==> src/rtl/signal_conflict_monitor.sv <==
// -----------------------------------------------------------------------------
// signal_conflict_monitor
//   Independent watchdog on the four [R Y G] aspect buses of an intersection
//   controller. It detects conflicting greens, malformed aspects, bad yellow
//   sequencing and a stalled controller. It then latches a fault code, drives a
//   flash-enable for the fail-safe relay, and holds until fault_clear is given
//   and an all-red interval has been verified.
//
// Ports
//   clk, rst        : clock, asynchronous active-high reset
//   main_road_1     : aspect [R Y G], road 0
//   main_road_2     : aspect [R Y G], road 1
//   main_turn       : aspect [R Y G], road 2
//   side_road       : aspect [R Y G], road 3
//   preempt         : emergency preemption active (masks skip-yellow)
//   fault_clear     : single-cycle request to leave FAULT
//   fault           : high in FAULT and RECOVER
//   fault_code      : 1 CONFLICT 2 INVALID 3 SKIP_YELLOW 4 SHORT_YELLOW
//                     5 YEL_TO_GREEN 6 STUCK, 0 none
//   fault_road      : offending road (lower index of a conflicting pair)
//   flash_on        : fail-safe flash drive
//   fault_count     : saturating count of FAULT entries
//   monitor_ok      : high only in MONITOR
// -----------------------------------------------------------------------------
module signal_conflict_monitor #(
  parameter int MIN_YELLOW   = 3,
  parameter int INVALID_CYC  = 1,
  parameter int MAX_STUCK    = 32,
  parameter int PREEMPT_HOLD = 16,
  parameter int FLASH_HALF   = 4,
  parameter int ALLRED_CYC   = 4
) (
  input  logic       clk,
  input  logic       rst,
  input  logic [2:0] main_road_1,
  input  logic [2:0] main_road_2,
  input  logic [2:0] main_turn,
  input  logic [2:0] side_road,
  input  logic       preempt,
  input  logic       fault_clear,
  output logic       fault,
  output logic [2:0] fault_code,
  output logic [1:0] fault_road,
  output logic       flash_on,
  output logic [7:0] fault_count,
  output logic       monitor_ok
);

  localparam logic [2:0] ASP_RED = 3'b100;
  localparam logic [2:0] ASP_YEL = 3'b010;
  localparam logic [2:0] ASP_GRN = 3'b001;

  localparam logic [2:0] FC_NONE      = 3'd0;
  localparam logic [2:0] FC_CONFLICT  = 3'd1;
  localparam logic [2:0] FC_INVALID   = 3'd2;
  localparam logic [2:0] FC_SKIP_YEL  = 3'd3;
  localparam logic [2:0] FC_SHORT_YEL = 3'd4;
  localparam logic [2:0] FC_YEL_GRN   = 3'd5;
  localparam logic [2:0] FC_STUCK     = 3'd6;

  typedef enum logic [1:0] {ST_MONITOR, ST_FAULT, ST_RECOVER} state_t;

  state_t r_state, w_state_nxt;

  logic [3:0][2:0] w_in, r_cur, r_prev;
  logic [3:0][7:0] r_yel_run;
  logic [3:0][3:0] r_inv_cnt;
  logic [7:0]      r_stall, r_hold, r_flash_cnt, r_allred;
  logic [3:0]      w_red, w_yel, w_grn, w_prv_yel, w_prv_grn, w_bad, w_act;
  logic            w_in_allred, w_skip_mask;
  logic            w_det;
  logic [2:0]      w_code;
  logic [1:0]      w_road;
  logic            w_conf_hit, w_inv_hit, w_skip_hit, w_short_hit, w_y2g_hit, w_stuck_hit;
  logic [1:0]      w_conf_road, w_inv_road, w_skip_road, w_short_road, w_y2g_road;

  assign w_in        = {side_road, main_turn, main_road_2, main_road_1};
  assign w_in_allred = (w_in == {4{ASP_RED}});
  assign w_skip_mask = preempt || (r_hold != 8'd0);

  // Sample stage: cur is this cycle's aspect vector, prev the one before it.
  // NOTE: sequential state uses non-blocking (<=) so every register sees the
  // pre-edge value of the others; blocking here would collapse prev into cur.
  always_ff @(posedge clk or posedge rst) begin
    if (rst) begin
      r_cur  <= {4{ASP_RED}};
      r_prev <= {4{ASP_RED}};
    end else begin
      r_cur  <= w_in;
      r_prev <= r_cur;
    end
  end

  always_comb begin
    for (int i = 0; i < 4; i++) begin
      w_red[i]     = (r_cur[i] == ASP_RED);
      w_yel[i]     = (r_cur[i] == ASP_YEL);
      w_grn[i]     = (r_cur[i] == ASP_GRN);
      w_prv_yel[i] = (r_prev[i] == ASP_YEL);
      w_prv_grn[i] = (r_prev[i] == ASP_GRN);
      w_bad[i]     = !(w_red[i] || w_yel[i] || w_grn[i]);
      w_act[i]     = w_yel[i] || w_grn[i];
    end
  end

  // Fault detection. Per-type checks are written highest road/pair first so
  // the last match, i.e. the lowest index, wins.
  // NOTE: every combinational output gets a default before any branch; a path
  // that leaves one unassigned would infer a latch.
  always_comb begin
    w_conf_hit  = 1'b0;  w_conf_road  = 2'd0;
    w_inv_hit   = 1'b0;  w_inv_road   = 2'd0;
    w_skip_hit  = 1'b0;  w_skip_road  = 2'd0;
    w_short_hit = 1'b0;  w_short_road = 2'd0;
    w_y2g_hit   = 1'b0;  w_y2g_road   = 2'd0;
    w_det       = 1'b0;  w_code       = FC_NONE;  w_road = 2'd0;

    // Conflicting pairs: MT-S, M2-S, M2-MT, M1-S. M1-M2 and M1-MT may run together.
    if (w_act[2] && w_act[3]) begin w_conf_hit = 1'b1; w_conf_road = 2'd2; end
    if (w_act[1] && w_act[3]) begin w_conf_hit = 1'b1; w_conf_road = 2'd1; end
    if (w_act[1] && w_act[2]) begin w_conf_hit = 1'b1; w_conf_road = 2'd1; end
    if (w_act[0] && w_act[3]) begin w_conf_hit = 1'b1; w_conf_road = 2'd0; end

    for (int i = 3; i >= 0; i--) begin
      if (w_bad[i] && (r_inv_cnt[i] == 4'(INVALID_CYC - 1))) begin
        w_inv_hit = 1'b1;  w_inv_road = 2'(i);
      end
      if (!w_skip_mask && w_prv_grn[i] && w_red[i]) begin
        w_skip_hit = 1'b1;  w_skip_road = 2'(i);
      end
      // The run counter holds the yellow samples up to and including prev.
      if (w_prv_yel[i] && w_red[i] && (r_yel_run[i] < 8'(MIN_YELLOW))) begin
        w_short_hit = 1'b1;  w_short_road = 2'(i);
      end
      if (w_prv_yel[i] && w_grn[i]) begin
        w_y2g_hit = 1'b1;  w_y2g_road = 2'(i);
      end
    end

    w_stuck_hit = (r_cur == r_prev) && (r_stall == 8'(MAX_STUCK - 1));

    if      (w_conf_hit)  begin w_det = 1'b1; w_code = FC_CONFLICT;  w_road = w_conf_road;  end
    else if (w_inv_hit)   begin w_det = 1'b1; w_code = FC_INVALID;   w_road = w_inv_road;   end
    else if (w_skip_hit)  begin w_det = 1'b1; w_code = FC_SKIP_YEL;  w_road = w_skip_road;  end
    else if (w_short_hit) begin w_det = 1'b1; w_code = FC_SHORT_YEL; w_road = w_short_road; end
    else if (w_y2g_hit)   begin w_det = 1'b1; w_code = FC_YEL_GRN;   w_road = w_y2g_road;   end
    else if (w_stuck_hit) begin w_det = 1'b1; w_code = FC_STUCK;     w_road = 2'd0;         end
  end

  // History counters run only in MONITOR and sit at zero otherwise, so they
  // restart cleanly on the return from RECOVER. The preempt hold always runs.
  always_ff @(posedge clk or posedge rst) begin
    if (rst) begin
      r_yel_run <= '0;
      r_inv_cnt <= '0;
      r_stall   <= '0;
      r_hold    <= '0;
    end else begin
      if (preempt)               r_hold <= 8'(PREEMPT_HOLD);
      else if (r_hold != 8'd0)   r_hold <= r_hold - 8'd1;

      if (r_state == ST_MONITOR) begin
        for (int i = 0; i < 4; i++) begin
          if (!w_yel[i])                 r_yel_run[i] <= 8'd0;
          else if (r_yel_run[i] != 8'hFF) r_yel_run[i] <= r_yel_run[i] + 8'd1;
          if (!w_bad[i])                 r_inv_cnt[i] <= 4'd0;
          else if (r_inv_cnt[i] != 4'hF)  r_inv_cnt[i] <= r_inv_cnt[i] + 4'd1;
        end
        if (r_cur != r_prev)        r_stall <= 8'd0;
        else if (r_stall != 8'hFF)  r_stall <= r_stall + 8'd1;
      end else begin
        r_yel_run <= '0;
        r_inv_cnt <= '0;
        r_stall   <= '0;
      end
    end
  end

  always_ff @(posedge clk or posedge rst) begin
    if (rst) r_state <= ST_MONITOR;
    else     r_state <= w_state_nxt;
  end

  // The all-red count uses the incoming sample, so the exit happens on the
  // edge that captures the ALLRED_CYC-th consecutive all-red vector.
  always_comb begin
    w_state_nxt = r_state;
    case (r_state)
      ST_MONITOR: if (w_det) w_state_nxt = ST_FAULT;
      ST_FAULT:   if (fault_clear) w_state_nxt = ST_RECOVER;
      ST_RECOVER: if (w_in_allred && (r_allred == 8'(ALLRED_CYC - 1))) w_state_nxt = ST_MONITOR;
      default:    w_state_nxt = ST_MONITOR;
    endcase
  end

  always_ff @(posedge clk or posedge rst) begin
    if (rst) begin
      fault_code  <= FC_NONE;
      fault_road  <= 2'd0;
      flash_on    <= 1'b0;
      fault_count <= 8'd0;
      r_flash_cnt <= 8'd0;
      r_allred    <= 8'd0;
    end else if (r_state == ST_MONITOR) begin
      if (w_det) begin
        fault_code  <= w_code;
        fault_road  <= w_road;
        flash_on    <= 1'b1;
        r_flash_cnt <= 8'd0;
        r_allred    <= 8'd0;
        if (fault_count != 8'hFF) fault_count <= fault_count + 8'd1;
      end
    end else if (w_state_nxt == ST_MONITOR) begin
      fault_code  <= FC_NONE;
      fault_road  <= 2'd0;
      flash_on    <= 1'b0;
      r_flash_cnt <= 8'd0;
      r_allred    <= 8'd0;
    end else begin
      if (r_flash_cnt == 8'(FLASH_HALF - 1)) begin
        flash_on    <= ~flash_on;
        r_flash_cnt <= 8'd0;
      end else begin
        r_flash_cnt <= r_flash_cnt + 8'd1;
      end
      if (r_state == ST_RECOVER && w_in_allred) r_allred <= r_allred + 8'd1;
      else                                      r_allred <= 8'd0;
    end
  end

  assign fault      = (r_state != ST_MONITOR);
  assign monitor_ok = (r_state == ST_MONITOR);

endmodule

==> config.mk <==
export PLATFORM = ihp-sg13g2
export DESIGN_NAME = signal_conflict_monitor
export DESIGN_NICKNAME = d
export VERILOG_FILES = /design/src/rtl/signal_conflict_monitor.sv
export SDC_FILE = /design/constraint.sdc
export NUM_CORES = 1
export LEC_CHECK = 0
export BUFFER_PORTS_ARGS = -buffer_cell sg13g2_buf_2
export CAP_MARGIN = 15
export CORE_MARGIN = 35
export CORE_UTILIZATION = 42
export CTS_BUF_LIST = sg13g2_buf_2
export CTS_CLUSTER_SIZE = 8
export DETAILED_ROUTE_END_ITERATION = 10
export MAX_ROUTING_LAYER = Metal4
export SLEW_MARGIN = 20
export SYNTH_ARGS = -nofsm -noshare
export SYNTH_HDL_FRONTEND = slang
export SYNTH_SLANG_ARGS = --single-unit
==> constraint.sdc <==
create_clock -name clk -period 2.9 [get_ports clk]
set_clock_uncertainty 0.1 [all_clocks]
set_input_delay 0.29 -clock clk [delete_from_list [all_inputs] [get_ports clk]]
set_output_delay 0.29 -clock clk [all_outputs]
set_load 0.05 [all_outputs]
# Yosys cells after proc, flatten, opt, wreduce, memory -nomap -nowiden
# Cells that the tools add are included.
# word_totals
reg_bits	120
in_bits	16
word_cells	255
# op_classes
n_addsub	13
magnitude_cmp	4
n_eq_ne	48
mux	101
bitwise	1
n_reduce_logical	63
# op_table
cell	n
$mux W8	20
$add A8 B1 Y8 const B	8
$mux W2	31
$ne A8 B8 Y1 const B	6
$lt A8 B2 Y1 const B	4
$mux W32	1
$mux W4	8
$logic_and A1 B1 Y1	31
$mux W1	30
$mux W3	9
$eq A3 B1 Y1 const B	8
$eq A3 B2 Y1 const B	8
$add A4 B1 Y4 const B	4
$eq A8 B2 Y1 const B	2
$logic_not A4 Y1	4
$mux W16	1
$ne A4 B4 Y1 const B	4
$ne A3 B1 Y1 const B	5
$logic_or A1 B1 Y1	13
$eq A12 B12 Y1	1
$eq A12 B12 Y1 const B	1
$eq A3 B3 Y1 const B	4
$ne A12 B12 Y1	1
$ne A3 B2 Y1 const B	4
14 further kinds	22

# Depth between registers and ports, before layout
# Gate-level depths: netlist (run 1).
# depth
word_depth	17
ltp_mapped	11
depth_no_buf	7

# Least setup slack after synthesis (run 1)
# Ideal clock, no wire load.
# synth_timing
path_type	register to register
from	register r_cur[7] (netlist bit)
to	register fault_road[1]
setup_time_ns	0.128
t_arrival_ns	1.416
required_ns	2.672
path_slack_ns	1.256
path_stages_with_launch	11
synth_period_minus_slack_ns	1.644
cell_sequence	dfrbpq_1 buf_16 xor2_1 a221oi_1 or4_1 nor3_2 and3_1 buf_8 buf_16 o21ai_1 o21ai_1
# synth_between
elab_chain_cells	15
elab_cells_between_ends	67
# synth_rtl
element	line_no	rtl
from (decl)	65	logic [3:0][2:0] w_in, r_cur, r_prev;
from (signal assigned)	86	r_cur <= {4{ASP_RED}};
from (signal assigned)	89	r_cur <= w_in;
$eq A3 B1 Y1 (tied with other cells)	98	w_grn[i] = (r_cur[i] == ASP_GRN);
$logic_and A1 B1 Y1 (tied with other cells)	135	if (w_prv_yel[i] && w_grn[i]) begin
$mux W1 (tied with other cells) (3 in series)	135	
$mux W1, on equally long branches	146, 125, 132	
$mux W1, on equally long branches	145, 125	
$mux W1, on equally long branches	144, 125	
$mux W1	143	else if (w_inv_hit) begin w_det = 1'b1; w_code = FC_INVALID; w_road = w_inv_road; end
$mux W1	142	if (w_conf_hit) begin w_det = 1'b1; w_code = FC_CONFLICT; w_road = w_conf_road; end
$mux W2	189	ST_MONITOR: if (w_det) w_state_nxt = ST_FAULT;
$pmux W2 S3	188	case (r_state)
$logic_not A2 Y1	213	end else if (w_state_nxt == ST_MONITOR) begin
$reduce_bool A2 Y1 (no source line)	--	
$reduce_and A2 Y1 (no source line)	--	
to (signal assigned)	207	fault_road <= w_road;
to (decl)	43	output logic [1:0] fault_road,
# Several ways; a longest one is shown, not always the timed one. The select of a mux whose other input is x is not followed.
# A chain may end at the register's enable or synchronous reset.

# Worst setup path in the final report (run 1)
# layout_timing
from	register r_hold[0]
to	register fault_count[1]
# layout_between
elab_chain_cells	13
elab_cells_between_ends	19
# layout_rtl
element	line_no	rtl
from (decl)	68	logic [7:0] r_stall, r_hold, r_flash_cnt, r_allred;
from (signal assigned)	159	if (preempt) r_hold <= 8'(PREEMPT_HOLD);
from (signal assigned)	160	else if (r_hold != 8'd0) r_hold <= r_hold - 8'd1;
$reduce_bool A8 Y1 (*)	79	assign w_skip_mask = preempt || (r_hold != 8'd0);
$logic_or A1 B1 Y1 (*)	79	
$logic_not A1 Y1 (*)	128	if (!w_skip_mask && w_prv_grn[i] && w_red[i]) begin
$logic_and A1 B1 Y1 (2 in series)	128	
$mux W1 (3 in series)	128	
$mux W1 (*)	128	
$mux W1 (*)	144	else if (w_skip_hit) begin w_det = 1'b1; w_code = FC_SKIP_YEL; w_road = w_skip_road; end
$mux W1 (*)	143	
$mux W1 (*)	142	
$reduce_and A3 Y1 (no source line) (*)	--	
to (signal assigned)	211	if (fault_count != 8'hFF) fault_count <= fault_count + 8'd1;
to (decl)	45	output logic [7:0] fault_count,
# Mark *: on every way between the ends. The rest lies on a longest branch, timed or not.

==> results of run 1 <==
[worst reg2reg max path: cells and delay by family (launching register included)]
kind	cells	stage delay, ns
xor gates and xnor gates	1	0.12
DFF	1	0.21
buffers and inverters	1	0.19
and+or+nand+nor	4	0.79
AOI/OAI and AO/OA	2	0.55
[layout make-up]
class,instances,share of cell area
Timing Repair Buffer,76,0.06084
Inverter,34,0.01532
Clock buffer,49,0.03680
Multi-Input combinational cell,489,0.3967
Clock inverter,8,0.003605
Sequential cell,120,0.4867
[final timing paths]
| check | startpoint | slack (ns) | to | depth (start not counted) |
|---|---|---|---|---|
| max in group asynchronous | rst | 1.83 | r_hold[6] | 5 |
| max | r_hold[0] | 0.81 | fault_count[1] | 8 |
| min | r_cur[5] | 0.14 | r_prev[5] | 0 |
| min reg2reg | r_cur[5] | 0.14 | r_prev[5] | 0 |
| max reg2reg | r_hold[0] | 0.81 | fault_count[1] | 8 |
| min in group asynchronous | rst | 0.27 | r_allred[1] | 3 |
[power groups by stage]
stage	combinational (mW)	clock [mW]	sequential, mW
after floorplan	0.496	0	2.71
after global placement	0.784	0	2.61
after detailed placement	0.796	0	2.62
after CTS	0.812	0.772	2.59
after global routing	0.893	0.861	2.61
final	0.804	0.761	2.59
[cell usage in the layout, fill, tap and decap left out, drive strengths merged, types with 25 or more instances in the layout]
cell / synthesis / layout
dfrbpq: 120 / 120
buf: 36 / 111
nor2: 65 / 65
a21oi: 62 / 62
nand2: 53 / 53
inv: 34 / 42
o21ai: 42 / 42
nor3: 42 / 42
nand3: 34 / 34
xor2: 25 / 25
[kinds of logic after synthesis]
kind of cell | share of synthesized area
AND/OR/NAND/NOR | 0.2634
flip-flops | 0.5213
multiplexers | 0.001609
buffers and inverters | 0.05374
XOR/XNOR | 0.04248
AO/OA/AOI/OAI | 0.1174
[state kept, by name, indices dropped and copies added, names as in the netlist]
name and flops:
r_cur 12, r_prev 12, r_yel_run 32, r_state 2, r_flash_cnt 8, r_inv_cnt 16, r_allred 8, r_stall 8
fault_code 3, flash_on 1, fault_road 2, r_hold 8, fault_count 8
[through the flow]
stage	std cells	setup slack [ns]	hold WS [ns]
after detailed placement	705	0.8329	0.1290
after floorplan	679	0.2467	0.09221
final	776	0.8103	0.1421
after global placement	705	0.9169	0.1151
after global routing	776	0.6317	0.1592
after CTS	776	0.8057	0.1453
[layer usage]
metal	routed length, um	up-vias	GRT usage
Metal1	-	2651	-
Metal2	10830	2364	0.1213
Metal3	8540	91	0.07676
Metal4	513	0	0.0003126
Metal5	0	-	-
==> out/metrics.csv, run 1 <==
metric,value,unit
share of cells above drive strength 1,0.1108,
root buffer cell,buf_2,
Pwr per Cell Area,344.1,nW/um2
first-pass GRT wire length,32020,um
"Avg Cell Area, Syn",16.61,um2
sw frac,0.2583,
Max Freq,478.5,MHz
initial antenna violation count,0,
Worst-path clk slew,0.05,ns
post-CTS setup buffers,0,
total core area,25990,um2
top-area cell type share of the netlist area,0.5213,
row cnt,42,
leading post-synthesis cells by cell area,"dfrbpq_1 (52%), a21oi_1 (4.9%), nor2_1 (4.2%)",
vias in the first global route,5122,
overall global routing resource usage,0.06695,
die footprint,54690,um2
Post-CTS Hold Buffers,14,
DP HPWL,14970,um
total design power,4.156,mW
#FFs+latches synth,120,
final hold vios,0,
DRC violations left,0,
Mapped Area,11280,um2
CP endpoint kind,flip-flop,
Main synth FF type,dfrbpq_1,
max-fanout violation count,1,
"Largest stage delay, worst path",0.36,ns
PostCTS Resize Cnt,0,
placed cell area,11360,um2
critical path's slowest cell,nand4_1,
net switching power,1.073,mW
via count,5106,
required time worst endpoint,3.09,ns
CP Data Arrival Time,2.28,ns
"Worst Path Class, Setup",flip-flop to flip-flop,
Tapcells,0,
initial cell density of the core,0.4339,
grt ovf,0,
Final Core Density,0.4648,
clock power share,0.183,
"CP delay by family, top",simple AND/OR/NAND/NOR gates,
Ports,32,
GPL Wtd Cong,0.6009,
slew at the pin closest to its max-slew limit,0.4825,ns
post-synth top area cell,dfrbpq_1,
crit-path max FO,6,
Max-slew headroom,0.8076,
"top cells by count, synth","dfrbpq_1 (120), nor2_1 (65), a21oi_1 (61), nand2_1 (53), o21ai_1 (42)",
register area share after synthesis,0.5213,
clock sinks,120,
combinational power share,0.194,
most frequent cell after synthesis,dfrbpq_1,
initial drt markers,285,
Final nets,786,
worst skew pair latency,0.43,ns
Worst setup SP type,flip-flop,
footprint of the multi-input gates,4792,um2
Slew Limit Fails,0,
Final ANT Viol Nets,0,
leak pwr,915.1,nW
status,finished with violations,
vias per std cell,6.580,
setup TNS,0,ns
Mapped Cells,679,
failing checks,max-fanout violations,
filler cell count,1532,
"Design Area, Final",12080,um2
largest net degree at the start of global routing,17,
HP Class,flip-flop to flip-flop,
Ys Warns,1,
Area Overhead vs Synth,7.112,%
htree depth,5,
syn nets,695,
CTS tree,built,
die width,233.9,um
Peak VDD IR,2693,uV
Final setup violation count,0,
fin crit period,2.090,ns
Most common cell on crit path,a21oi_1,
Final Routed Wirelength,19880,um
Maximum Capacitance Violations,0,
wire per inst,25.62,um
number of antenna diodes,0,
total internal power,3.082,mW
sequential power share,0.623,
final worst path period share,0.7206,
TritonRoute pass-1 iters,4,
RSZ-0062 raised after global routing,false,
"Critical Path, Cell by Cell",nor3_2 -> nand4_1 -> a21oi_1 -> nor4_2 -> a21oi_1 -> buf_1 -> nand3_1 -> xnor2_1,
Clock Tree Buf Depth,3,
register area,5879,um2
Num CTS Buffers,49,
unique cell type count in the Yosys netlist,33,
IO buf count,31,
Buf/Inv on CP,1,
Die Y,233.9,um
Power figures use the tool's default switching activity.
==> inputs of run 2 (changes only) <==
- ABC_AREA: default -> 1
- clock period: 2.9 -> 1.9 ns (I/O delays scaled with it)
==> out/metrics.csv, run 2 <==
metric,value,unit,change
status,finished with violations,,
failing checks,max-fanout violations,,
"Critical Path, Cell by Cell",inv_1 -> nor3_1 -> nor2_2 -> nand2_1 -> nor4_1 -> nor2_1 -> nand2_1 -> nor3_2 -> nand3_1 -> buf_2 -> buf_2 -> o21ai_1,,
Final Routed Wirelength,18240,um,-8.3%
Ports,32,,unchanged
"Largest stage delay, worst path",0.20,ns,-0.16 ns
unique cell type count in the Yosys netlist,29,,-12%
"Worst Path Class, Setup",flip-flop to flip-flop,,
HP Class,flip-flop to flip-flop,,
crit path from,r_cur[5],,
Slew Limit Fails,0,,unchanged
vias in the first global route,4890,,-4.5%
CTS tree,built,,
total core area,24770,um2,-4.7%
"Most flops, register",r_yel_run,,
Clock Tree Buf Depth,3,,unchanged
top-area cell type share of the netlist area,0.5463,,+0.02495
overall global routing resource usage,0.06544,,-0.001508
grt ovf,0,,unchanged
FF-to-FF setup slack,0.14,ns,-0.67 ns
leak pwr,851.7,nW,-6.9%
die width,230.1,um,-1.6%
Crit path depth,12,,+4
Final nets,844,,+7.4%
slew at the pin closest to its max-slew limit,0.3380,ns,-0.1444 ns
leading post-synthesis cells by cell area,"dfrbpq_1 (55%), nand2_1 (9.1%), nor2_1 (6.1%)",,
Final ANT Viol Nets,0,,unchanged
htree depth,5,,unchanged
total internal power,4.681,mW,+52%
DP HPWL,13840,um,-7.6%
register area share after synthesis,0.5463,,+0.02495
final worst path period share,0.9251,,+0.2045
combinational power share,0.183,,-0.011
Tapcells,0,,unchanged
max reg flops,32,,unchanged
"commonest non-fill, non-tap cell in the layout",nand2_1,,
sw frac,0.2441,,-0.01423
sequential power share,0.630,,+0.007
Area Overhead vs Synth,11.09,%,
Max Freq,568.9,MHz,+19%
syn nets,723,,+4.0%
IO buf count,31,,unchanged
Buf/Inv on CP,3,,+2
required time worst endpoint,2.09,ns,-1.00 ns
worst skew pair latency,0.43,ns,about the same
wire per inst,21.87,um,-15%
most frequent cells in the layout,"nand2_1 (135), dfrbpq_1 (120), inv_1 (101)",,
final hold vios,0,,unchanged
TritonRoute pass-1 iters,4,,unchanged
Main synth FF type,dfrbpq_1,,
initial antenna violation count,0,,unchanged
Worst setup SP type,flip-flop,,
Num CTS Buffers,49,,unchanged
Peak VDD IR,5650,uV,+110%
CP endpoint kind,flip-flop,,
DRC violations left,0,,unchanged
crit-path max FO,8,,+2
fin crit period,1.758,ns,-0.3321 ns
setup TNS,0,ns,unchanged
Worst-path clk slew,0.04,ns,about the same
Maximum Capacitance Violations,0,,unchanged
Pwr per Cell Area,518.0,nW/um2,+51%
post-synth top area cell,dfrbpq_1,,
CP Data Arrival Time,1.94,ns,-0.34 ns
clock sinks,120,,unchanged
Placed Cells,760,,+7.8%
net switching power,1.512,mW,+41%
initial drt markers,243,,-15%
initial cell density of the core,0.4344,,+0.0004622
Reg2Reg Depth,12,,+4
"CP delay by family, top",simple AND/OR/NAND/NOR gates,,
filler cell count,1451,,-5.3%
vias per std cell,5.807,,-12%
FF-to-FF End,r_allred[4],,
critical path's slowest cell,dfrbpq_1,,
share of cells above drive strength 1,0.1247,,+0.01388
"non-filler cells, final",834,,+7.5%
"top cells by count, synth","nand2_1 (135), dfrbpq_1 (120), inv_1 (94), nor2_1 (91), o21ai_1 (51)",,
footprint of the multi-input gates,4257,um2,-11%
first-pass GRT wire length,29680,um,-7.3%
number of antenna diodes,0,,unchanged
#FFs+latches synth,120,,unchanged
Mapped Cells,707,,+4.1%
Mapped Area,10760,um2,-4.6%
Max-slew headroom,0.8652,,+0.05761
via count,4843,,-5.2%
root buffer cell,buf_2,,
"Avg Cell Area, Syn",15.22,um2,-8.3%
biggest regs,"r_yel_run (32), r_inv_cnt (16)",,
Final setup violation count,0,,unchanged
Die Y,230.1,um,-1.6%
row cnt,41,,-2.4%
max-fanout violation count,1,,unchanged
register area,5879,um2,unchanged
die footprint,52930,um2,-3.2%
Ys Warns,1,,unchanged
most frequent cell after synthesis,nand2_1,,
largest net degree at the start of global routing,17,,unchanged
GPL Wtd Cong,0.5963,,-0.77%
clock power share,0.187,,+0.004
Worst Setup EP,r_allred[4],,
FF-to-FF Start,r_cur[5],,
==> run 2: logic make-up (layout without fill, tap and decap cells) <==
| logic type | Yosys count | count (layout) | synth area share |
|---|---|---|---|
| AOI/OAI and AO/OA | 97 | 97 | 0.08295 |
| and+or+nand+nor | 347 | 347 | 0.2624 |
| xor gates and xnor gates | 36 | 36 | 0.04856 |
| buffers and inverters | 107 | 234 | 0.05985 |
| DFF | 120 | 120 | 0.5463 |
==> run 2: worst min path at each step <==
stage,start,endpoint,slack [ns],cells after the start
after floorplan,r_cur[5],r_prev[5],0.11,0
after global placement,r_cur[5],r_prev[5],0.12,0
after detailed placement,r_cur[5],r_prev[5],0.12,0
after CTS,main_road_2[0],r_cur[3],0.11,2
after global routing,side_road[0],r_cur[9],0.06,2
final,r_cur[5],r_prev[5],0.13,0
==> run 2: metal layers <==
| layer | vias to the layer above | part of all wire | GRT usage | wire [um] |
|---|---|---|---|---|
| Metal5 | - | 0 | - | 0 |
| Metal4 | 0 | 0.027 | 0 | 488 |
| Metal3 | 77 | 0.41 | 0.07154 | 7516 |
| Metal2 | 2168 | 0.56 | 0.1232 | 10240 |
| Metal1 | 2598 | - | - | - |
==> run 2: worst register-to-register path: stages, from the launching register on <==
cell and delay [ns]:
dfrbpq_1 0.20, inv_1 0.06, nor3_1 0.20, nor2_2 0.13, nand2_1 0.05, nor4_1 0.06, nor2_1 0.10, nand2_1 0.10
nor3_2 0.15, nand3_1 0.10, buf_2 0.13, buf_2 0.14, o21ai_1 0.11
==> run 2: final cells by class <==
cell class / instances / share of cell area
Clock buffer: 49 / 0.03718
Clock inverter: 8 / 0.003642
Inverter: 99 / 0.04629
Multi-Input combinational cell: 480 / 0.3560
Sequential cell: 120 / 0.4917
Timing Repair Buffer: 78 / 0.06511
==> run 2: repair_timing <==
action,4_1_cts,5_1_grt
setup endpoints to repair,0,19
setup buffers,0,2
hold buffers,15,0
endpoints found under the hold margin,24,0
resized for setup,0,4
==> run 2: per-stage QoR <==
| stage | worst slack, ns | utilization | hold slack, ns | power [mW] | cell area [um2] |
|---|---|---|---|---|---|
| floorplan | 0.3418 | - | 0.1100 | 4.729 | 10760 |
| global placement | 0.1994 | 0.4516 | 0.1182 | 5.035 | 11190 |
| detailed placement | 0.07367 | 0.4516 | 0.1249 | 5.069 | 11190 |
| CTS | 0.05411 | 0.4812 | 0.1064 | 6.220 | 11920 |
| global route | -0.005971 | 0.4826 | 0.05735 | 6.493 | 11960 |
| finish | 0.1424 | 0.4826 | 0.1318 | 6.193 | 11960 |
==> run 2: power groups by stage <==
stage	logic (mW)	registers, mW	clock network (mW)
after CTS	1.14	3.90	1.18
after detailed placement	1.12	3.95	0
final	1.13	3.90	1.16
after global placement	1.10	3.94	0
after global routing	1.27	3.92	1.30
after floorplan	0.669	4.06	0
==> inputs of run 3 (changes only) <==
- BUFFER_PORTS_ARGS: -buffer_cell sg13g2_buf_2 -> default
- DONT_BUFFER_PORTS: default -> 1
==> out/metrics.csv, run 3 (synthesis gave the netlist of run 2 again) <==
metric,value,unit,change
"commonest non-fill, non-tap cell in the layout",nand2_1,,
Maximum Capacitance Violations,0,,unchanged
critical path's slowest cell,dfrbpq_1,,
number of antenna diodes,0,,unchanged
first-pass GRT wire length,29790,um,+0.36%
vias in the first global route,4913,,+0.47%
Placed Cells,737,,-3.0%
Final nets,829,,-1.8%
Pwr per Cell Area,525.9,nW/um2,+1.5%
RSZ-0062 raised after global routing,false,,
Num CTS Buffers,49,,unchanged
grt ovf,0,,unchanged
Buf/Inv on CP,3,,unchanged
slew at the pin closest to its max-slew limit,0.3142,ns,-0.02387 ns
fin crit period,1.758,ns,-0.0001060 ns
required time worst endpoint,2.12,ns,+0.03 ns
Most common cell on crit path,nor3_2,,
most frequent cells in the layout,"nand2_1 (135), dfrbpq_1 (120), inv_1 (101)",,
FF-to-FF setup slack,0.14,ns,about the same
root buffer cell,buf_2,,
setup TNS,0,ns,unchanged
initial antenna violation count,0,,unchanged
crit-path max FO,8,,unchanged
largest net degree at the start of global routing,17,,unchanged
"Worst Path Class, Setup",flip-flop to flip-flop,,
DRC violations left,0,,unchanged
TritonRoute pass-1 iters,4,,unchanged
total design power,6.234,mW,+0.66%
Crit path depth,13,,+1
Final setup violation count,0,,unchanged
Slew Limit Fails,0,,unchanged
initial cell density of the core,0.4344,,unchanged
"Largest stage delay, worst path",0.21,ns,about the same
row cnt,41,,unchanged
status,finished with violations,,
wire per inst,22.57,um,+3.2%
die footprint,52930,um2,unchanged
Final Routed Wirelength,18480,um,+1.3%
Metal4 Routed Length,413,um,-15%
CTS tree,built,,
WL Metal3,7918,um,+5.3%
Worst-path clk slew,0.05,ns,about the same
"Critical Path, Cell by Cell",nor2_2 -> nand4_1 -> nor3_2 -> nand2_2 -> nor3_2 -> nand2b_2 -> nor3_2 -> buf_1 -> buf_1 -> a21oi_2 -> buf_8 -> nand3_1 -> nand2_1,,
final hold vios,0,,unchanged
IO buf count,0,,-100%
failing checks,max-fanout violations,,
die width,230.1,um,unchanged
Area Overhead vs Synth,10.17,%,
Reg2Reg Depth,13,,+1
Max Freq,569.0,MHz,about the same
vias per std cell,5.894,,+1.5%
leak pwr,857.7,nW,+0.71%
Die Y,230.1,um,unchanged
"CP delay by family, top",simple AND/OR/NAND/NOR gates,,
"Most flops, register",r_yel_run,,
CP Data Arrival Time,1.97,ns,+0.03 ns
Ports,32,,unchanged
DP HPWL,13770,um,-0.46%
overall global routing resource usage,0.06607,,+0.0006317
clock sinks,120,,unchanged
HP Class,primary input to flip-flop,,
htree depth,5,,unchanged
share of cells above drive strength 1,0.09402,,-0.03068
wire length on Metal2,10150,um,-0.84%
Peak VDD IR,6586,uV,+17%
Max-slew headroom,0.8747,,+0.009518
max-fanout violation count,1,,unchanged
GPL Wtd Cong,0.5964,,about the same
total core area,24770,um2,unchanged
Tapcells,0,,unchanged
Worst setup SP type,flip-flop,,
"non-filler cells, final",819,,-1.8%
CP endpoint kind,flip-flop,,
worst skew pair latency,0.44,ns,about the same
Clock Tree Buf Depth,3,,unchanged
final worst path period share,0.9250,,about the same
initial drt markers,236,,-2.9%
max reg flops,32,,unchanged
WHS Path Cells,1,,+1
via count,4827,,-0.33%
Final ANT Viol Nets,0,,unchanged
biggest regs,"r_yel_run (32), r_inv_cnt (16)",,
## run 3: stage by stage
stage	worst slack [ns]	instance area, um2	hold WS [ns]	utilization
3_5_place_dp	0.1134	10960	0.1202	0.4422
4_1_cts	0.04896	11670	0.005573	0.4712
5_1_grt	0.005014	11860	0.001545	0.4786
2_1_floorplan	0.3418	10760	0.1100	-
6_report	0.1425	11860	0.07454	0.4786
3_3_place_gp	0.1991	10960	0.1164	0.4422
## run 3: repair_timing
item / in CTS / in global routing
setup buffers: 0 / 5
endpoints found under the hold margin: 22 / 27
hold buffers: 14 / 7
setup endpoints to repair: 0 / 19
gates resized for setup: 0 / 3
## run 3: final cells by class
cell class	count	area (um2)
clock inverter	8	43.55
fill	1458	12920
timing repair buffer	63	682.2
multi-input combinational	480	4253
sequential	120	5879
inverter	99	553.4
clock buffer	49	444.5
## run 3: final timing paths
path / startpoint / end
worst max-delay path: r_hold[0] / fault_count[5]
worst min-delay path: main_turn[0] / r_cur[6]
worst max register to register: r_hold[0] / fault_count[5]
worst min register to register: r_cur[8] / r_prev[8]
max in group asynchronous: rst / r_inv_cnt[14]
min in group asynchronous: rst / r_prev[7]
## run 3: where the power goes
| part | switching, mW | internal (mW) | total, mW |
|---|---|---|---|
| registers | 0.187 | 3.77 | 3.96 |
| clock network | 0.661 | 0.517 | 1.18 |
| logic | 0.703 | 0.391 | 1.09 |
## run 3: routing by layer
layer,GRT usage,share of wire
Metal2,0.1179,0.55
Metal3,0.07710,0.43
Metal4,0.0003292,0.022
Metal5,-,0
